--- src/rtl/wb_port_scheduler_pkg.sv ---
// Shared constants and helpers for the uDLX register-file write-back scheduler.
// Defaults match the uDLX register bank geometry.
package wb_port_scheduler_pkg;

    localparam int DEF_DATA_WIDTH    = 32;
    localparam int DEF_ADDRESS_WIDTH = 5;
    localparam int R0_INDEX          = 0;

    // Circular successor of idx in a ring of n entries.
    function automatic int wrap_inc(input int idx, input int n);
        return (idx + 1 >= n) ? 0 : idx + 1;
    endfunction

endpackage

--- src/rtl/wb_port_scheduler_if.sv ---
// Write-back request bus and register-file write ports of the scheduler.
// master = producers/pipeline side, slave = scheduler side.
interface wb_port_scheduler_if
    import wb_port_scheduler_pkg::*;
#(
    parameter int NUM_REQ       = 4,
    parameter int DATA_WIDTH    = DEF_DATA_WIDTH,
    parameter int ADDRESS_WIDTH = DEF_ADDRESS_WIDTH
);

    logic                               hold;
    logic [NUM_REQ-1:0]                 req_valid;
    logic [NUM_REQ*ADDRESS_WIDTH-1:0]   req_addr;
    logic [NUM_REQ*DATA_WIDTH-1:0]      req_data;
    logic [NUM_REQ-1:0]                 req_ready;
    logic                               pending;

    logic                               reg_a_wr_en;
    logic [ADDRESS_WIDTH-1:0]           reg_a_wr_addr;
    logic [DATA_WIDTH-1:0]              reg_a_wr_data;
    logic                               reg_b_wr_en;
    logic [ADDRESS_WIDTH-1:0]           reg_b_wr_addr;
    logic [DATA_WIDTH-1:0]              reg_b_wr_data;

    modport master (
        output hold, req_valid, req_addr, req_data,
        input  req_ready, pending,
        input  reg_a_wr_en, reg_a_wr_addr, reg_a_wr_data,
        input  reg_b_wr_en, reg_b_wr_addr, reg_b_wr_data
    );

    modport slave (
        input  hold, req_valid, req_addr, req_data,
        output req_ready, pending,
        output reg_a_wr_en, reg_a_wr_addr, reg_a_wr_data,
        output reg_b_wr_en, reg_b_wr_addr, reg_b_wr_data
    );

endinterface

--- src/rtl/wb_rr_picker.sv ---
// Circular priority picker: first set bit of mask at or after start, wrapping.
// Purely combinational; used for both the round-robin and the urgent (start=0) passes.
module wb_rr_picker #(
    parameter  int N     = 4,
    localparam int IDX_W = $clog2(N)
) (
    input  logic [N-1:0]     mask,
    input  logic [IDX_W-1:0] start,
    output logic             found,
    output logic [IDX_W-1:0] idx
);

    always_comb begin : scan
        int pos;
        // NOTE: every always_comb output gets a default before any branch; a path
        // that leaves one unassigned would infer a latch.
        found = 1'b0;
        idx   = '0;
        pos   = 0;
        for (int k = 0; k < N; k++) begin
            pos = int'(start) + k;
            if (pos >= N) pos = pos - N;
            if (!found && mask[pos]) begin
                found = 1'b1;
                idx   = IDX_W'(pos);
            end
        end
    end

endmodule

--- src/rtl/wb_port_scheduler.sv ---
// Dual-port write-back scheduler for the uDLX register file: round-robin with aging,
// never two writes to one address per cycle, registered outputs into register_bank.
module wb_port_scheduler
    import wb_port_scheduler_pkg::*;
#(
    parameter int NUM_REQ       = 4,
    parameter int DATA_WIDTH    = DEF_DATA_WIDTH,
    parameter int ADDRESS_WIDTH = DEF_ADDRESS_WIDTH,
    parameter int MAX_WAIT      = 7,
    parameter bit R0_DISCARD    = 1'b1
) (
    input logic                clk,
    input logic                rst_n,
    wb_port_scheduler_if.slave bus
);

    localparam int IDX_W  = $clog2(NUM_REQ);
    localparam int WAIT_W = $clog2(MAX_WAIT + 1);
    localparam logic [WAIT_W-1:0] WAIT_SAT = WAIT_W'(MAX_WAIT);

    logic [ADDRESS_WIDTH-1:0] addr_arr [NUM_REQ];
    logic [DATA_WIDTH-1:0]    data_arr [NUM_REQ];
    logic [NUM_REQ-1:0]       drop, cand, urgent, mask_b, urgent_b, ready;

    logic [IDX_W-1:0]         rr_ptr_q, rr_ptr_d;
    logic [WAIT_W-1:0]        wait_q [NUM_REQ];
    logic [WAIT_W-1:0]        wait_d [NUM_REQ];

    logic                     a_en_q, a_en_d, b_en_q, b_en_d;
    logic [ADDRESS_WIDTH-1:0] a_addr_q, a_addr_d, b_addr_q, b_addr_d;
    logic [DATA_WIDTH-1:0]    a_data_q, a_data_d, b_data_q, b_data_d;

    logic                     urg_a_found, rr_a_found, urg_b_found, rr_b_found;
    logic [IDX_W-1:0]         urg_a_idx, rr_a_idx, urg_b_idx, rr_b_idx;
    logic                     a_found, b_found;
    logic [IDX_W-1:0]         a_idx, b_idx, last_idx;
    logic [ADDRESS_WIDTH-1:0] a_sel_addr;

    // R0 drops are acknowledged without ever competing for a port.
    always_comb begin
        for (int i = 0; i < NUM_REQ; i++) begin
            addr_arr[i] = bus.req_addr[i*ADDRESS_WIDTH +: ADDRESS_WIDTH];
            data_arr[i] = bus.req_data[i*DATA_WIDTH +: DATA_WIDTH];
            drop[i]     = R0_DISCARD && bus.req_valid[i]
                          && (addr_arr[i] == ADDRESS_WIDTH'(R0_INDEX));
            cand[i]     = bus.req_valid[i] && !drop[i];
            urgent[i]   = cand[i] && (wait_q[i] == WAIT_SAT);
        end
    end

    wb_rr_picker #(.N(NUM_REQ)) u_pick_a_urg (
        .mask (urgent), .start ('0), .found (urg_a_found), .idx (urg_a_idx)
    );

    wb_rr_picker #(.N(NUM_REQ)) u_pick_a_rr (
        .mask (cand), .start (rr_ptr_q), .found (rr_a_found), .idx (rr_a_idx)
    );

    assign a_found    = urg_a_found | rr_a_found;
    assign a_idx      = urg_a_found ? urg_a_idx : rr_a_idx;
    assign a_sel_addr = addr_arr[a_idx];

    // Port B excludes A's winner and everything targeting A's address.
    always_comb begin
        for (int i = 0; i < NUM_REQ; i++) begin
            mask_b[i]   = a_found && cand[i] && (a_idx != IDX_W'(i))
                          && (addr_arr[i] != a_sel_addr);
            urgent_b[i] = mask_b[i] && urgent[i];
        end
    end

    wb_rr_picker #(.N(NUM_REQ)) u_pick_b_urg (
        .mask (urgent_b), .start ('0), .found (urg_b_found), .idx (urg_b_idx)
    );

    wb_rr_picker #(.N(NUM_REQ)) u_pick_b_rr (
        .mask (mask_b), .start (rr_ptr_q), .found (rr_b_found), .idx (rr_b_idx)
    );

    assign b_found  = urg_b_found | rr_b_found;
    assign b_idx    = urg_b_found ? urg_b_idx : rr_b_idx;
    assign last_idx = b_found ? b_idx : a_idx;

    always_comb begin
        for (int i = 0; i < NUM_REQ; i++) begin
            ready[i] = rst_n && !bus.hold
                       && (drop[i]
                           || (a_found && (a_idx == IDX_W'(i)))
                           || (b_found && (b_idx == IDX_W'(i))));
        end
    end

    assign bus.req_ready = ready;
    assign bus.pending   = |(bus.req_valid & ~ready);

    // Unused ports keep their last addr/data so the register file sees no toggling.
    always_comb begin
        a_en_d   = 1'b0;
        a_addr_d = a_addr_q;
        a_data_d = a_data_q;
        b_en_d   = 1'b0;
        b_addr_d = b_addr_q;
        b_data_d = b_data_q;
        rr_ptr_d = rr_ptr_q;
        if (!bus.hold && a_found) begin
            a_en_d   = 1'b1;
            a_addr_d = a_sel_addr;
            a_data_d = data_arr[a_idx];
            rr_ptr_d = IDX_W'(wrap_inc(int'(last_idx), NUM_REQ));
        end
        if (!bus.hold && b_found) begin
            b_en_d   = 1'b1;
            b_addr_d = addr_arr[b_idx];
            b_data_d = data_arr[b_idx];
        end
    end

    always_comb begin
        for (int i = 0; i < NUM_REQ; i++) begin
            wait_d[i] = wait_q[i];
            if (!bus.hold) begin
                if (bus.req_valid[i] && !ready[i]) begin
                    wait_d[i] = (wait_q[i] == WAIT_SAT) ? wait_q[i] : wait_q[i] + 1'b1;
                end else begin
                    wait_d[i] = '0;
                end
            end
        end
    end

    // NOTE: state registers use non-blocking assignments so every flop samples
    // pre-edge values regardless of process ordering.
    always_ff @(posedge clk or negedge rst_n) begin
        if (!rst_n) begin
            rr_ptr_q <= '0;
            a_en_q   <= 1'b0;
            a_addr_q <= '0;
            a_data_q <= '0;
            b_en_q   <= 1'b0;
            b_addr_q <= '0;
            b_data_q <= '0;
            // NOTE: the counter array is small and its reset value is architectural,
            // so every entry is cleared rather than left as an unreset memory.
            for (int i = 0; i < NUM_REQ; i++) wait_q[i] <= '0;
        end else begin
            rr_ptr_q <= rr_ptr_d;
            a_en_q   <= a_en_d;
            a_addr_q <= a_addr_d;
            a_data_q <= a_data_d;
            b_en_q   <= b_en_d;
            b_addr_q <= b_addr_d;
            b_data_q <= b_data_d;
            for (int i = 0; i < NUM_REQ; i++) wait_q[i] <= wait_d[i];
        end
    end

    assign bus.reg_a_wr_en   = a_en_q;
    assign bus.reg_a_wr_addr = a_addr_q;
    assign bus.reg_a_wr_data = a_data_q;
    assign bus.reg_b_wr_en   = b_en_q;
    assign bus.reg_b_wr_addr = b_addr_q;
    assign bus.reg_b_wr_data = b_data_q;

endmodule
--- src/flat_wrapper.sv ---
// flat-port wrapper written by rule: the top's interface ports become plain ports
module wb_port_scheduler_flat import wb_port_scheduler_pkg::*;
#(
    parameter int NUM_REQ       = 4,
    parameter int DATA_WIDTH    = DEF_DATA_WIDTH,
    parameter int ADDRESS_WIDTH = DEF_ADDRESS_WIDTH,
    parameter int MAX_WAIT      = 7,
    parameter bit R0_DISCARD    = 1'b1
)
  (clk, rst_n, bus_hold, bus_req_valid, bus_req_addr, bus_req_data, bus_req_ready, bus_pending, bus_reg_a_wr_en, bus_reg_a_wr_addr, bus_reg_a_wr_data, bus_reg_b_wr_en, bus_reg_b_wr_addr, bus_reg_b_wr_data);
  wb_port_scheduler_if #(.NUM_REQ(NUM_REQ), .DATA_WIDTH(DATA_WIDTH), .ADDRESS_WIDTH(ADDRESS_WIDTH)) bus_i ();
  input logic clk;
  input logic rst_n;
  input wire logic [$bits(bus_i.hold)-1:0] bus_hold;
  input wire logic [$bits(bus_i.req_valid)-1:0] bus_req_valid;
  input wire logic [$bits(bus_i.req_addr)-1:0] bus_req_addr;
  input wire logic [$bits(bus_i.req_data)-1:0] bus_req_data;
  output wire logic [$bits(bus_i.req_ready)-1:0] bus_req_ready;
  output wire logic [$bits(bus_i.pending)-1:0] bus_pending;
  output wire logic [$bits(bus_i.reg_a_wr_en)-1:0] bus_reg_a_wr_en;
  output wire logic [$bits(bus_i.reg_a_wr_addr)-1:0] bus_reg_a_wr_addr;
  output wire logic [$bits(bus_i.reg_a_wr_data)-1:0] bus_reg_a_wr_data;
  output wire logic [$bits(bus_i.reg_b_wr_en)-1:0] bus_reg_b_wr_en;
  output wire logic [$bits(bus_i.reg_b_wr_addr)-1:0] bus_reg_b_wr_addr;
  output wire logic [$bits(bus_i.reg_b_wr_data)-1:0] bus_reg_b_wr_data;
  assign bus_i.hold = bus_hold;
  assign bus_i.req_valid = bus_req_valid;
  assign bus_i.req_addr = bus_req_addr;
  assign bus_i.req_data = bus_req_data;
  assign bus_req_ready = bus_i.req_ready;
  assign bus_pending = bus_i.pending;
  assign bus_reg_a_wr_en = bus_i.reg_a_wr_en;
  assign bus_reg_a_wr_addr = bus_i.reg_a_wr_addr;
  assign bus_reg_a_wr_data = bus_i.reg_a_wr_data;
  assign bus_reg_b_wr_en = bus_i.reg_b_wr_en;
  assign bus_reg_b_wr_addr = bus_i.reg_b_wr_addr;
  assign bus_reg_b_wr_data = bus_i.reg_b_wr_data;
  wb_port_scheduler #(.NUM_REQ(NUM_REQ), .DATA_WIDTH(DATA_WIDTH), .ADDRESS_WIDTH(ADDRESS_WIDTH), .MAX_WAIT(MAX_WAIT), .R0_DISCARD(R0_DISCARD)) u_core (.clk(clk), .rst_n(rst_n), .bus(bus_i));
endmodule
--- config.mk ---
export PLATFORM = asap7
export DESIGN_NAME = wb_port_scheduler_flat
export DESIGN_NICKNAME = d
export VERILOG_FILES = /design/src/rtl/wb_port_scheduler_pkg.sv /design/src/rtl/wb_port_scheduler_if.sv /design/src/rtl/wb_rr_picker.sv /design/src/rtl/wb_port_scheduler.sv /design/src/flat_wrapper.sv
export SDC_FILE = /design/constraint.sdc
export NUM_CORES = 1
export LEC_CHECK = 0
export ABC_CLOCK_PERIOD_IN_PS = 600
export BUFFER_PORTS_ARGS = -buffer_cell BUFx2_ASAP7_75t_R
export CORE_MARGIN = 0.75
export CORE_UTILIZATION = 47
export CORNER = BC
export CTS_BUF_LIST = BUFx4_ASAP7_75t_R
export DETAILED_ROUTE_END_ITERATION = 16
export GPL_TIMING_DRIVEN = 0
export PLACE_DENSITY = 0.71
export SLEW_MARGIN = 20
export SYNTH_ARGS = -nofsm -noshare
export SYNTH_HDL_FRONTEND = slang
export SYNTH_SLANG_ARGS = --single-unit
--- constraint.sdc ---
# times in ps, capacitances in fF
create_clock -name clk -period 600 [get_ports clk]
set_clock_uncertainty 10 [all_clocks]
set_input_delay 30 -clock clk [delete_from_list [all_inputs] [get_ports clk]]
set_output_delay 30 -clock clk [all_outputs]
set_load 10 [all_outputs]
==> Word level (Yosys, flattened, before mapping) <==
Index checks and enable logic that the tools add are counted.
{ "word_totals": {"out_inout_bits": 81, "input_bits": 155, "register_bits": 90, "word_cells": 246} }
{ "classes": {"add_sub_neg": 12, "n_eq_ne": 21, "bitwise_logic": 7, "reduce_logical": 100, "magnitude_cmp": 11, "n_mux": 84} }
{ "op_table": {"columns": ["op", "count"], "rows": [
  ["$mux W32", 8],
  ["$bmux W32 S2", 2],
  ["$lt A32 B4 Y1 const B", 4],
  ["$logic_and A1 B1 Y1", 59],
  ["$mux W1", 36],
  ["$mux W2", 16],
  ["$mux W3", 8],
  ["$logic_not A1 Y1", 21],
  ["$bmux W5 S2", 2],
  ["$logic_not A5 Y1", 4],
  ["$mux W5", 4],
  ["$ne A5 B5 Y1", 4],
  ["$ge A3 B3 Y1 const B", 6],
  ["$bmux W1 S2", 8],
  ["$add A3 B1 Y3 const B", 4],
  ["$eq A3 B3 Y1 const B", 4],
  ["$ne A2 B2 Y1 const B", 6],
  ["$sub A3 B3 Y4 const B", 3],
  ["$eq A2 B2 Y1 const B", 4],
  ["$logic_or A1 B1 Y1", 8],
  ["$reduce_and A2 Y1", 4],
  ["$add A2 B1 Y3 const B", 2],
  ["$add A2 B2 Y3 const B", 2],
  ["$not A2 Y3", 2],
  ["11 further kinds", 14]
]} }

==> Depth between registers and ports, before layout <==
Gate-level depths: netlist of the first run.
{ "logic_depth": {"depth_word": 46, "mapped_depth": 21, "mapped_depth_nobuf": 14} }

==> Modules after synthesis <==
A second synthesis of the first run with hierarchy kept.
{ "unflattened": {"hier_cells": 983, "area_unflattened_um2": 116.188} }
{ "modules_own_cells": {"columns": ["module", "area_each_um2", "instances", "seq_area_each_um2", "cells_per_inst"], "rows": [
  ["wb_port_scheduler", 110.589, 1, 34.117, 923],
  ["wb_rr_picker", 1.400, 4, 0.000, 15]
]} }

==> Worst setup path after synthesis of the first run <==
OpenSTA, ideal clock, no wires.
{ "synth_path": {"kind": "input-to-output", "start": "in bus_req_addr[12]", "end": "out bus_pending", "setup_slack_ps": 74.9, "stages": 19, "path_buffers": 5, "t_arrival_ps": 485.1, "required_ps": 560.0, "cell_sequence": "BUFx4f > OR5x1 > BUFx6f > AOI221x1 > AO32x1 > AO21x1 > BUFx6f > OAI21x1 > BUFx6f > AND2x2 > AO221x1 > OR5x1 > OA21x2 > OR5x1 > OA211x2 > AO21x1 > BUFx3 > OA31x2 > OR4x1"} }
{ "synth_between": {"elab_chain_cells": 45, "word_cells_on_any_way": 140, "classes_between": "eq/ne: 13; mux: 56; bitwise: 5; reduce/logical: 66"} }
{ "synth_lines": {"columns": ["item", "line_no", "rtl"], "rows": [
  ["from (decl)", "flat_wrapper.sv:16", "input wire logic [$bits(bus_i.req_addr)-1:0] bus_req_addr;"],
  ["$logic_not A5 Y1", "wb_port_scheduler.sv:45", "&& (addr_arr[i] == ADDRESS_WIDTH'(R0_INDEX));"],
  ["$logic_and A1 B1 Y1", "wb_port_scheduler.sv:45", null],
  ["$logic_not A1 Y1", "wb_port_scheduler.sv:46", "cand[i] = bus.req_valid[i] && !drop[i];"],
  ["$logic_and A1 B1 Y1", "wb_port_scheduler.sv:46", null],
  ["$bmux W1 S2", "wb_rr_picker.sv:23", "if (!found && mask[pos]) begin"],
  ["$mux W1 (implied by the code) (2 in series)", "wb_rr_picker.sv:23", null],
  ["$mux W1", "wb_rr_picker.sv:23", null],
  ["$logic_not A1 Y1", "wb_rr_picker.sv:23", null],
  ["[... 28 more ...]", null, null],
  ["$mux W2", "wb_port_scheduler.sv:81", "assign b_idx = urg_b_found ? urg_b_idx : rr_b_idx;"],
  ["$eq A2 B1 Y1, or another cell as far along", "wb_port_scheduler.sv:89", "|| (b_found && (b_idx == IDX_W'(i))));"],
  ["$logic_and A1 B1 Y1", "wb_port_scheduler.sv:89", null],
  ["$logic_or A1 B1 Y1", "wb_port_scheduler.sv:89", null],
  ["$logic_and A1 B1 Y1", "wb_port_scheduler.sv:87", "&& (drop[i]"],
  ["$not A4 Y4 *", "wb_port_scheduler.sv:94", "assign bus.pending = |(bus.req_valid & ~ready);"],
  ["$and A4 B4 Y4 *", "wb_port_scheduler.sv:94", null],
  ["$reduce_or A4 Y1 *", "wb_port_scheduler.sv:94", null],
  ["to (decl)", "flat_wrapper.sv:19", "output wire logic [$bits(bus_i.pending)-1:0] bus_pending;"]
]} }
Mark *: on every way between the ends. The rest lies on a longest branch, timed or not. The select of a mux whose other input is x is not followed.

==> Worst setup path after layout of the first run <==
{ "layout_path": {"start": "reg u_core.wait_q[2] in the netlist's numbering", "end": "out bus_pending"} }
{ "layout_between": {"elab_chain_cells": 32, "word_cells_on_any_way": 107, "classes_between": "eq/ne: 14; mux: 34; bitwise: 5; reduce/logical: 54"} }
{ "layout_lines": {"columns": ["item", "line_no", "rtl"], "rows": [
  ["from (decl)", "wb_port_scheduler.sv:26", "logic [WAIT_W-1:0] wait_q [NUM_REQ];"],
  ["$eq A3 B3 Y1 *", "wb_port_scheduler.sv:47", "urgent[i] = cand[i] && (wait_q[i] == WAIT_SAT);"],
  ["$logic_and A1 B1 Y1 *", "wb_port_scheduler.sv:47", null],
  ["$logic_and A1 B1 Y1", "wb_rr_picker.sv:23", null],
  ["$mux W2 or $mux W1 (tied branches)", "wb_rr_picker.sv:23", null],
  ["$mux W2", "wb_port_scheduler.sv:60", "assign a_idx = urg_a_found ? urg_a_idx : rr_a_idx;"],
  ["$not A2 Y3 (implied by the code)", "wb_port_scheduler.sv:61", "assign a_sel_addr = addr_arr[a_idx];"],
  ["$bmux W5 S2", "wb_port_scheduler.sv:61", null],
  ["$mux W5 (implied by the code) (2 in series)", "wb_port_scheduler.sv:61", null],
  ["[... 15 more ...]", null, null],
  ["$mux W2", "wb_port_scheduler.sv:81", null],
  ["$eq A2 B1 Y1, or another cell as far along", "wb_port_scheduler.sv:89", null],
  ["$logic_and A1 B1 Y1", "wb_port_scheduler.sv:89", null],
  ["$logic_or A1 B1 Y1", "wb_port_scheduler.sv:89", null],
  ["$logic_and A1 B1 Y1", "wb_port_scheduler.sv:87", null],
  ["$not A4 Y4 *", "wb_port_scheduler.sv:94", null],
  ["$and A4 B4 Y4 *", "wb_port_scheduler.sv:94", null],
  ["$reduce_or A4 Y1 *", "wb_port_scheduler.sv:94", null]
]} }
Marks and branches as above.

==> impl_metrics.py, run 1 <==
metrics = {
    "status": {
        "status": "completed",
    },
    "finish": {
        "fillers": 1682,
        "layout.cells.non_filler": 1649,
        "num-nets-final": 1673,
        "layout_common_cells": "402 x BUFx2_ASAP7_75t_R, 122 x AND3x1_ASAP7_75t_R, 112 x INVx1_ASAP7_75t_R",
        "fin_area_sq_um": 173,
        "post_route_cells_drive_above_1_share_pct": 46.8,
        "layout_overhead_on_the_synthesized_area_pct": 23.8,
        "antenna_cells": 0,
        "final_common_cell": "BUFx2_ASAP7_75t_R",
    },
    "drt": {
        "wl_m3_mm": 2.17,
        "number_of_violations_reported_at_the_end_of_detailed_routing_iteration_0": 325,
        "routed.top_layer": "M6",
        "final_antenna_net_count": 0,
        "wl_m2_mm": 1.46,
        "vias_per_cell": 8.43,
        "first_pass_iters": 4,
        "dr_wl_m4_microns": 718,
        "route.vias.total": 13893,
        "drt-total-wl_mm": 4.58,
        "drc_errors": 0,
        "avgRoutedWirePerCell_microns": 2.77,
    },
    "floorplan": {
        "floorplan.die.width_microns": 18.8,
        "area_of_the_core_sq_um": 293,
        "start_util_pct": 47.8,
        "dieArea_sq_um": 352,
        "ios": 236,
        "total_number_of_placement_rows": 63,
        "die_height_microns": 18.8,
    },
    "worst_setup_path": {
        "critical_path.max_stage_delay_ps": 60,
        "cp-end-kind": "output pin",
        "crit_required_ps": 560,
        "cp.arrival_ps": 548,
        "critical_path_peak_fanout": 10,
        "critPathSlowestCell": "DFFASRHQNx1_ASAP7_75t_R",
        "cp_common_cell": "AO21x1_ASAP7_75t_R",
        "crit_chain": "NOR3x2 > AND3x1 > AO21x1 > BUFx3 > OR2x2 > BUFx6f > OA21x2 > BUFx6f > AND3x1 > AO21x1 > OR5x1 > OA21x2 > OR5x1 > OA211x2 > AO21x1 > BUFx4f > OA31x2 > OR4x1 > BUFx3",
        "setup.worst_path.class": "flop to output pin",
        "type_of_element_launching_the_critical_path": "flop",
    },
    "yosys": {
        "postSynth.topFlopCell": "DFFASRHQNx1_ASAP7_75t_R",
        "asyncSetResetFlopFracSynth_pct": 100,
        "synth_seq_cells": 90,
        "synthesis.area_per_instance_sq_um": 0.128,
        "yosysSeqAreaShare_pct": 24.4,
        "synth.top_cells.by_area": "DFFASRHQNx1_ASAP7_75t_R 24%, OA31x2_ASAP7_75t_R 13%, AND3x1_ASAP7_75t_R 7.6%, AO21x1_ASAP7_75t_R 6.9%, AO32x1_ASAP7_75t_R 6.5%",
        "ys.warnings.count": 1,
        "yosysTopAreaCell": "DFFASRHQNx1_ASAP7_75t_R",
        "yosysTopAreaCellShare_pct": 24.4,
        "synth_cell_type_count": 39,
        "post_syn_area_sq_um": 140,
        "netlist_instances": 1098,
    },
    "sta": {
        "min_period_ps": 588,
        "pins_over_slew_limit": 0,
        "hold_slack_ps": 3.85,
        "finalHoldViolations": 0,
        "setup-tns-final_ps": 0,
        "fmaxAchievable_mhz": 1700,
        "setup_viol_count_final": 0,
        "rsz0062_at_grt": "no",
        "max-slew-margin-rel_pct": 67.3,
        "share_of_the_clock_period_used_by_the_worst_path_pct": 98.1,
        "worst_pin_slew_ps": 105,
    },
    "job": {
        "max_cap_viol_count": 0,
    },
    "clock_tree": {
        "cts_buffers": 9,
        "clkTransAtPathRegs_ps": 23,
        "cts-root-buf": "BUFx4_ASAP7_75t_R",
        "cts-root-to-sink-buffers": 2,
        "clkLatencyLatePin_ps": 52,
        "cts.sink_count": 90,
        "clock_tree.htree_level_count": 3,
        "clock_tree_from_tritoncts": "built",
    },
    "grt": {
        "track_usage_pct": 15.4,
        "grt_pass1_wl_mm": 6.68,
        "grt_start_max_net_pins": 46,
        "grt_pass1_vias": 12218,
        "grt_overflow": 0,
    },
    "hold_path": {
        "holdCritPathClass": "input port to flop",
    },
    "power_and_ir_drop": {
        "vdd_drop_max_mv": 6.66,
        "static-leakage-power_nw": 92.2,
        "pwr_density_cell_nw_per_um2": 17800,
    },
    "place": {
        "dpl_cell_area_sq_um": 165,
        "gp_congestion": 0.641,
        "post-dp-hpwl_mm": 3.48,
        "io_buffer_count": 223,
        "dpl.cell_count": 1538,
    },
}
## cell families after synthesis
logic type,share of synthesized area [%]
AO/OA/AOI/OAI,43.4
other,0.0312
XOR/XNOR,2.18
flip-flops,24.4
AND/OR/NAND/NOR,19.9
buffers and inverters,10.1
## flip-flops by register name, summed over array words and instances, names as in the netlist
register and count:
u_core.rr_ptr_q 2, u_core.bus.reg_a_wr_addr 5, u_core.bus.reg_a_wr_data 32, u_core.bus.reg_a_wr_en 1, u_core.wait_q 12, u_core.bus.reg_b_wr_en 1
u_core.bus.reg_b_wr_data 32, u_core.bus.reg_b_wr_addr 5
## worst paths after layout
kind	from	endpoint	slack (ps)	depth (start not counted)
setup reg to reg	u_core.wait_q[2]	u_core.bus.reg_b_wr_data[29]	62	19
hold reg to reg	u_core.bus.reg_a_wr_addr[2]	u_core.bus.reg_a_wr_addr[2]	39	2
setup / recovery	u_core.wait_q[2]	bus_pending	12	19
hold / removal	bus_req_data[45]	u_core.bus.reg_a_wr_data[13]	4	3
max in group asynchronous	rst_n	u_core.bus.reg_a_wr_data[4]	488	7
min in group asynchronous	rst_n	u_core.wait_q[7]	4	5
## layout make-up
type | instances | area [sq um] | share of cell area (%)
clock inverter | 7 | 0.539 | 0.311
tie | 90 | 3.94 | 2.27
tap | 126 | 3.67 | 2.12
timing repair buffer | 320 | 24.1 | 13.9
clock buffer | 9 | 0.919 | 0.530
sequential | 90 | 34.1 | 19.7
multi-input combinational | 778 | 92.0 | 53.0
inverter | 112 | 4.90 | 2.82
buffer | 117 | 9.27 | 5.35
## critical path: cells and delay by family, from the launching register on
family	cells	cell delay, ps
buffers and inverters	5	96
DFF	1	60
and+or+nand+nor	7	171
AOI/OAI and AO/OA	7	158
## timing repair
item,4_1_cts,5_1_grt
pin swaps,0,3
endpoints found under the setup margin,1,4
setup buffers,1,11
hold buffers,82,1
gates cloned,0,0
resized for setup,1,5
hold endpoints to repair,88,1
## metal layers
metal  track usage (%)  up-vias
M4                4.47      209
M5                4.34        2
M6                   0        0
M2                35.2     7356
M1                   -     4881
M3                31.2     1445
M7                   0        -
## report_power, final
| group | switching [mW] | leakage [nW] | total [mW] | internal (mW) |
|---|---|---|---|---|
| Clock | 0.0865 | 1.06 | 0.129 | 0.0424 |
| Sequential | 0.0474 | 10.6 | 0.442 | 0.395 |
| Combinational | 1.39 | 80.5 | 2.51 | 1.12 |
## synth_stat cells (8+ instances only)
| master | instances |
|---|---|
| AND3x1_ASAP7_75t_R | 122 |
| INVx1_ASAP7_75t_R | 112 |
| AO21x1_ASAP7_75t_R | 110 |
| BUFx2_ASAP7_75t_R | 101 |
| DFFASRHQNx1_ASAP7_75t_R | 90 |
| OA31x2_ASAP7_75t_R | 82 |
| AO32x1_ASAP7_75t_R | 78 |
| AND2x2_ASAP7_75t_R | 54 |
| OA21x2_ASAP7_75t_R | 45 |
| OR3x1_ASAP7_75t_R | 37 |
| AO22x1_ASAP7_75t_R | 32 |
| NOR2x1_ASAP7_75t_R | 26 |
| OA211x2_ASAP7_75t_R | 23 |
| NAND2x1_ASAP7_75t_R | 22 |
| OAI21x1_ASAP7_75t_R | 17 |
| AOI21x1_ASAP7_75t_R | 13 |
| OR4x1_ASAP7_75t_R | 13 |
| XNOR2x2_ASAP7_75t_R | 12 |
| AO221x1_ASAP7_75t_R | 11 |
| OR2x2_ASAP7_75t_R | 10 |
| AND4x1_ASAP7_75t_R | 9 |
| AO222x2_ASAP7_75t_R | 8 |
## stage by stage
step / util [%] / power [mW] / setup WS, ps
after floorplan: - / 2.42 / 74.9
after global placement: 55.9 / 2.79 / 29.4
after detailed placement: 56.2 / 2.80 / 30.6
after CTS: 58.7 / 3.02 / 1.04
after global routing: 59.2 / 3.16 / 0.0981
final: 59.2 / 3.08 / 11.5
No activity file was read; power rests on OpenSTA's default activity.
==> inputs of run 2 (changes only) <==
--- a/config.mk
+++ b/config.mk
@@ -5,7 +5,7 @@
 export SDC_FILE = /design/constraint.sdc
 export NUM_CORES = 1
 export LEC_CHECK = 0
-export ABC_CLOCK_PERIOD_IN_PS = 600
+export ABC_CLOCK_PERIOD_IN_PS = 510
 export BUFFER_PORTS_ARGS = -buffer_cell BUFx2_ASAP7_75t_R
 export CORE_MARGIN = 0.75
 export CORE_UTILIZATION = 47
@@ -13,7 +13,8 @@
 export CTS_BUF_LIST = BUFx4_ASAP7_75t_R
 export DETAILED_ROUTE_END_ITERATION = 16
 export GPL_TIMING_DRIVEN = 0
-export PLACE_DENSITY = 0.71
+export HOLD_SLACK_MARGIN = 8.0
+export PLACE_DENSITY = 0.74
 export SLEW_MARGIN = 20
 export SYNTH_ARGS = -nofsm -noshare
 export SYNTH_HDL_FRONTEND = slang
==> constraint.sdc (replaced) <==
# times in ps, capacitances in fF
create_clock -name clk -period 510 [get_ports clk]
set_clock_uncertainty 10 [all_clocks]
set_input_delay 25.5 -clock clk [delete_from_list [all_inputs] [get_ports clk]]
set_output_delay 25.5 -clock clk [all_outputs]
set_load 10 [all_outputs]
==> run 2 against run 1 <==
The run now ends with negative setup slack unresolved. Critical path depth is 3 lower. Flip-flop and latch count stayed put. Via count is 7.9% higher. Die area stayed put. Cell count is 11% higher. Non-clock buffer count is 189 higher. Worst hold slack better by 5.4 ps. Sequential share of layout area is 1.7 points lower. Setup slack worse by 43 ps. Clock power is 17% higher. Critical endpoint unchanged. Largest power group unchanged.
==> impl_metrics.py, run 2 (synthesis results as in run 1) <==
metrics = {
    "sta": {
        "worst_pin_slew_ps": 75.2,
        "setup_viol_count_final": 5,
        "pins_over_slew_limit": 0,
        "finalHoldViolations": 0,
        "share_of_the_clock_period_used_by_the_worst_path_pct": 106,
        "rsz0062_at_grt": "yes",
        "min_period_ps": 542,
        "fmaxAchievable_mhz": 1850,
        "worst_slack_ps": -31.6,
        "max-slew-margin-rel_pct": 76.5,
        "hold_slack_ps": 9.30,
    },
    "finish": {
        "antenna_cells": 0,
        "final_common_cell": "BUFx2_ASAP7_75t_R",
        "layout_common_cells": "528 x BUFx2_ASAP7_75t_R, 121 x AND3x1_ASAP7_75t_R, 111 x INVx1_ASAP7_75t_R",
        "layout_overhead_on_the_synthesized_area_pct": 35.6,
        "num-nets-final": 1862,
        "fillers": 1516,
        "post_route_cells_drive_above_1_share_pct": 53.3,
        "fin_area_sq_um": 190,
    },
    "clock_tree": {
        "cts-root-buf": "BUFx4_ASAP7_75t_R",
        "clock_tree.htree_level_count": 3,
        "cts.sink_count": 90,
        "clkTransAtPathRegs_ps": 23,
        "clkLatencyLatePin_ps": 52,
        "clock_tree_from_tritoncts": "built",
        "cts_buffers": 9,
        "cts-root-to-sink-buffers": 2,
    },
    "place": {
        "post-dp-hpwl_mm": 3.47,
        "gp_congestion": 0.646,
        "io_buffer_count": 223,
        "dpl_cell_area_sq_um": 165,
    },
    "power_and_ir_drop": {
        "pwr-share-comb_pct": 82.6,
        "pwr_density_cell_nw_per_um2": 20300,
        "p_clk_share_pct": 3.9,
        "netSwitchingFraction_pct": 48.1,
        "seqPwrFrac_pct": 13.4,
        "static-leakage-power_nw": 105,
        "vdd_drop_max_mv": 8.01,
        "net-switching-power_mw": 1.85,
        "internal_portion_of_total_power_mw": 2.00,
    },
    "worst_setup_path": {
        "critical_path.max_stage_delay_ps": 51,
        "path_delay_family": "simple AND/OR/NAND/NOR gates",
        "cp.arrival_ps": 506,
        "crit_required_ps": 475,
        "setup.worst_path.class": "flop to output pin",
        "critical_path_peak_fanout": 8,
        "crit_chain": "NOR3x1 > AND3x1 > OR4x1 > AO211x2 > BUFx6f > AND3x1 > AO21x1 > AO221x1 > OR5x1 > OA21x2 > OR5x1 > OA211x2 > AO221x2 > AO22x2 > OR4x2 > BUFx6f",
        "cp-end-kind": "output pin",
        "type_of_element_launching_the_critical_path": "flop",
        "critPathBufInv": 2,
        "critPathSlowestCell": "DFFASRHQNx1_ASAP7_75t_R",
    },
    "hold_path": {
        "holdCritPathClass": "input port to flop",
    },
    "grt": {
        "grt_pass1_wl_mm": 7.19,
        "grt.busiest_layer": "M2",
        "grt_overflow": 0,
        "grt_pass1_vias": 13512,
        "grt.m2_usage_pct": 36.8,
        "grt_start_max_net_pins": 49,
        "track_usage_pct": 16.4,
        "groute.layer.m3.usage_pct": 33.9,
        "globalRoutem4Util_pct": 4.34,
    },
    "drt": {
        "final_antenna_net_count": 0,
        "wl_m3_mm": 2.31,
        "drc_errors": 0,
        "dr_wl_m4_microns": 841,
        "first_pass_iters": 6,
        "drt-total-wl_mm": 4.87,
        "vias_per_cell": 8.16,
        "route.vias.total": 14997,
        "wl_m2_mm": 1.44,
        "avgRoutedWirePerCell_microns": 2.65,
        "number_of_violations_reported_at_the_end_of_detailed_routing_iteration_0": 352,
    },
    "job": {
        "max_cap_viol_count": 0,
    },
    "floorplan": {
        "ios": 236,
        "area_of_the_core_sq_um": 293,
        "die_height_microns": 18.8,
        "dieArea_sq_um": 352,
        "start_util_pct": 47.8,
        "total_number_of_placement_rows": 63,
        "floorplan.die.width_microns": 18.8,
    },
    "status": {
        "failed_checks": "negative setup slack",
        "status": "finished, violations left",
    },
}
run 2: cell count changes in the layout (fill, tap and decap cells not counted), moves of 2 or more:
| cell | before | now |
|---|---|---|
| AO22x1_ASAP7_75t_R | 32 | 30 |
| OR2x6_ASAP7_75t_R | 0 | 2 |
| BUFx3_ASAP7_75t_R | 22 | 65 |
| AO22x2_ASAP7_75t_R | 0 | 2 |
| BUFx2_ASAP7_75t_R | 402 | 528 |
| NOR2x1_ASAP7_75t_R | 26 | 24 |
| BUFx6f_ASAP7_75t_R | 7 | 27 |
| NOR2x2_ASAP7_75t_R | 0 | 2 |
| OR2x2_ASAP7_75t_R | 10 | 8 |
run 2: metrics by stage:
stage / utilization (%) / cells / setup TNS, ps / power [mW] / setup WS (ps)
2_1_floorplan: - / 1187 / 0 / 2.85 / 0.453
3_3_place_gp: 55.9 / 1536 / -1455 / 3.27 / -51.8
3_5_place_dp: 56.2 / 1538 / -1591 / 3.29 / -53.2
4_1_cts: 64.2 / 1822 / -62.7 / 3.77 / -29.7
5_1_grt: 64.8 / 1838 / -119 / 3.94 / -40.0
6_report: 64.8 / 1838 / -76.5 / 3.85 / -31.6
run 2: tightest hold or removal path, cell delays in order:
cell and delay (ps):
BUFx2_ASAP7_75t_R 10, BUFx2_ASAP7_75t_R 14, AO32x1_ASAP7_75t_R 17, OA31x2_ASAP7_75t_R 16
run 2: final cells by class:
cell class | count | area (sq um) | share of cell area, %
multi-input cells | 778 | 92.5 | 48.7
repair buffers | 513 | 39.5 | 20.8
flip-flops and latches | 90 | 34.1 | 18.0
plain buffers | 113 | 9.90 | 5.21
inverters | 112 | 4.93 | 2.59
tie cells | 90 | 3.94 | 2.07
well taps | 126 | 3.67 | 1.93
clock buffers | 9 | 0.919 | 0.484
clock inverters | 7 | 0.525 | 0.276
run 2: power groups by stage:
stage	registers [mW]	logic, mW	clock network (mW)
3_5_place_dp	0.530	2.76	0
3_3_place_gp	0.531	2.74	0
2_1_floorplan	0.524	2.33	0
4_1_cts	0.518	3.10	0.150
6_report	0.517	3.18	0.151
5_1_grt	0.524	3.26	0.158
run 2: timing repair:
action | in CTS | in global routing
endpoints found under the hold margin | 128 | 0
hold buffers | 226 | 0
endpoints found under the setup margin | 42 | 42
resized for setup | 58 | 9
pin swaps | 21 | 20
cloned | 1 | 0
setup buffers | 43 | 18
run 2: final timing paths:
kind	depth (start not counted)	end	start	slack [ps]
setup / recovery	16	bus_pending	u_core.wait_q[3]	-32
hold / removal	4	u_core.bus.reg_b_wr_data[19]	bus_req_data[115]	9
setup reg to reg	19	u_core.bus.reg_b_wr_data[2]	u_core.wait_q[3]	7
hold reg to reg	2	u_core.bus.reg_a_wr_addr[1]	u_core.bus.reg_a_wr_addr[1]	39
max in group asynchronous	8	u_core.bus.reg_b_wr_data[16]	rst_n	394
min in group asynchronous	6	u_core.wait_q[0]	rst_n	13
run 2: routing by layer:
metal | share of wire (%) | up-vias
M7 | 0 | -
M6 | 0.021 | 0
M5 | 5.5 | 6
M4 | 17 | 264
M3 | 48 | 1715
M2 | 30 | 7753
M1 | - | 5259
==> inputs of run 3 (changes only) <==
--- a/config.mk
+++ b/config.mk
@@ -7,14 +7,13 @@
 export LEC_CHECK = 0
 export ABC_CLOCK_PERIOD_IN_PS = 510
 export BUFFER_PORTS_ARGS = -buffer_cell BUFx2_ASAP7_75t_R
-export CORE_MARGIN = 0.75
-export CORE_UTILIZATION = 47
+export CORE_MARGIN = 1
+export CORE_UTILIZATION = 25
 export CORNER = BC
 export CTS_BUF_LIST = BUFx4_ASAP7_75t_R
 export DETAILED_ROUTE_END_ITERATION = 16
 export GPL_TIMING_DRIVEN = 0
 export HOLD_SLACK_MARGIN = 8.0
-export PLACE_DENSITY = 0.74
 export SLEW_MARGIN = 20
 export SYNTH_ARGS = -nofsm -noshare
 export SYNTH_HDL_FRONTEND = slang
==> constraint.sdc (replaced) <==
# times in ps, capacitances in fF
create_clock -name clk -period 510 [get_ports clk]
set_clock_uncertainty 10 [all_clocks]
set_input_delay 51 -clock clk [delete_from_list [all_inputs] [get_ports clk]]
set_output_delay 51 -clock clk [all_outputs]
set_load 10 [all_outputs]
==> run 3 against run 2 <==
The run still ends with negative setup slack unresolved. Fmax shrank 5.2%. Cell area shrank 7.6%. Setup slack got worse by 30 ps. Sequential power about the same. Combinational power shrank 4%. Worst hold slack better by 4.5 ps. Count of clock-buffer cells in the layout is the same. Sequential share of layout area rose by 1.5 points. Cell count shrank 9.5%. Register-to-register slack gained 2 ps. Routed wire length grew 12%. Critical endpoint unchanged. Largest cell class unchanged. Largest power group unchanged.
==> impl_metrics.py, run 3 (synthesis results as in run 1) <==
metrics = {
    "status": {
        "status": "finished, violations left",
        "failed_checks": "negative setup slack",
    },
    "worst_setup_path": {
        "reg2reg_setup_slack_ps": 9,
        "type_of_element_launching_the_critical_path": "input port",
        "cp.arrival_ps": 510,
        "cp-end-kind": "output pin",
        "worst_r2r_path_depth": 19,
        "setup.worst_path.class": "input port to output pin",
        "r2r_start": "u_core.rr_ptr_q[1]",
        "critical_path_peak_fanout": 9,
        "regToRegEndpoint": "u_core.bus.reg_b_wr_data[4]",
        "crit_required_ps": 449,
    },
    "grt": {
        "globalRoutem4Util_pct": 3.25,
        "grt_pass1_vias": 12287,
        "track_usage_pct": 9.71,
        "grt_start_max_net_pins": 45,
        "grt.m2_usage_pct": 22.1,
        "grt.busiest_layer": "M2",
        "groute.layer.m3.usage_pct": 18.4,
        "grt_pass1_wl_mm": 7.79,
        "grt_overflow": 0,
    },
    "place": {
        "post-dp-hpwl_mm": 4.22,
        "pre_cts_ws_ps": -118,
        "gp_congestion": 0.601,
        "io_buffer_count": 223,
    },
    "finish": {
        "antenna_cells": 0,
        "final_common_cell": "BUFx2_ASAP7_75t_R",
        "layout_overhead_on_the_synthesized_area_pct": 25.2,
        "num-nets-final": 1639,
        "post_route_cells_drive_above_1_share_pct": 46.3,
        "layout_common_cells": "303 x BUFx2_ASAP7_75t_R, 121 x AND3x1_ASAP7_75t_R, 111 x INVx1_ASAP7_75t_R",
    },
    "sta": {
        "setup_viol_count_final": 5,
        "worst_slack_ps": -61.4,
        "pins_over_slew_limit": 0,
        "rsz0062_at_grt": "yes",
        "worst_pin_slew_ps": 69.5,
        "fmaxAchievable_mhz": 1750,
        "share_of_the_clock_period_used_by_the_worst_path_pct": 112,
        "max-slew-margin-rel_pct": 78.3,
        "finalHoldViolations": 0,
        "setup-tns-final_ps": -271,
        "min_period_ps": 571,
    },
    "job": {
        "max_cap_viol_count": 0,
    },
    "floorplan": {
        "area_of_the_core_sq_um": 554,
        "start_util_pct": 25.3,
        "dieArea_sq_um": 659,
        "total_number_of_placement_rows": 87,
        "die_height_microns": 25.7,
        "ios": 236,
        "floorplan.die.width_microns": 25.7,
    },
    "power_and_ir_drop": {
        "pwr_density_cell_nw_per_um2": 21100,
        "overall_power_mw": 3.71,
        "vdd_drop_max_mv": 6.87,
        "static-leakage-power_nw": 96.2,
    },
    "drt": {
        "first_pass_iters": 6,
        "drc_errors": 0,
        "avgRoutedWirePerCell_microns": 3.29,
        "route.vias.total": 14032,
        "final_antenna_net_count": 0,
        "number_of_violations_reported_at_the_end_of_detailed_routing_iteration_0": 287,
        "vias_per_cell": 8.44,
        "drt-total-wl_mm": 5.47,
    },
    "clock_tree": {
        "cts_buffers": 9,
        "cts.sink_count": 90,
        "clock_tree_from_tritoncts": "built",
        "cts-root-to-sink-buffers": 2,
        "clkLatencyLatePin_ps": 54,
        "clkTransAtPathRegs_ps": 23,
        "clock_tree.htree_level_count": 3,
        "cts-root-buf": "BUFx4_ASAP7_75t_R",
    },
    "hold_path": {
        "min_delay_worst_endpoint": "u_core.bus.reg_b_wr_data[23]",
        "holdCritPathClass": "input port to flop",
        "whs_path_depth": 3,
        "holdCritStartpoint": "bus_req_data[87]",
    },
}
run 3: report_power, final:
group	internal, mW	leakage [nW]	switching (mW)
combinational	1.35	84.5	1.69
clock	0.0498	1.06	0.106
sequential	0.464	10.6	0.0530
total	1.86	96.2	1.84
run 3: what timing repair did:
item / 4_1_cts / 5_1_grt
endpoints found under the hold margin: 15 / 0
resized for setup: 62 / 4
setup buffers: 54 / 6
hold buffers: 3 / 0
cloned: 1 / 0
pin swaps: 30 / 9
setup endpoints to repair: 42 / 13
run 3: worst max path at each step:
stage | slack [ps] | cells past startpoint | startpoint | end
global placement | -117 | 20 | bus_req_addr[14] | bus_pending
global route | -73 | 19 | u_core.rr_ptr_q[1] | bus_pending
detailed placement | -118 | 19 | bus_req_addr[14] | bus_pending
floorplan | -45 | 19 | bus_req_addr[12] | bus_pending
CTS | -60 | 17 | u_core.wait_q[1] | bus_pending
finish | -61 | 19 | bus_req_addr[14] | bus_pending
run 3: layout make-up:
cell class,instances,area [sq um]
fillers,2626,379
multi-input cells,778,92.7
flip-flops and latches,90,34.1
repair buffers,289,23.0
plain buffers,114,10.3
well taps,174,5.07
inverters,112,4.93
tie cells,90,3.94
clock buffers,9,0.919
clock inverters,7,0.539
run 3: worst max-delay path, cell delays in order:
cell	delay [ps]
BUFx2_ASAP7_75t_R	20
OR5x1_ASAP7_75t_R	32
BUFx6f_ASAP7_75t_R	17
AOI221x1_ASAP7_75t_R	24
AO32x1_ASAP7_75t_R	28
AO21x1_ASAP7_75t_R	17
BUFx6f_ASAP7_75t_R	15
OAI21x1_ASAP7_75t_R	17
BUFx3_ASAP7_75t_R	23
AO221x1_ASAP7_75t_R	23
AO22x1_ASAP7_75t_R	20
OA31x2_ASAP7_75t_R	24
OR4x1_ASAP7_75t_R	27
OR4x1_ASAP7_75t_R	26
OA211x2_ASAP7_75t_R	31
AO221x2_ASAP7_75t_R	29
AO22x2_ASAP7_75t_R	23
OR4x2_ASAP7_75t_R	35
BUFx6f_ASAP7_75t_R	18
run 3: per-layer routing:
| layer | vias to the layer above | routed length [microns] |
|---|---|---|
| M1 | 4813 | - |
| M2 | 7635 | 1980 |
| M3 | 1375 | 2480 |
| M4 | 209 | 712 |
| M5 | 0 | 298 |
| M6 | 0 | 0 |
| M7 | - | 0 |
run 3: through the flow:
step	util, %	cells	cell area [sq um]	hold WS [ps]
global placement	29.9	1584	166	38.3
detailed placement	30.0	1586	166	38.4
floorplan	-	1187	144	24.1
CTS	31.5	1658	175	10.2
global route	31.7	1663	175	9.54
finish	31.7	1663	175	13.8
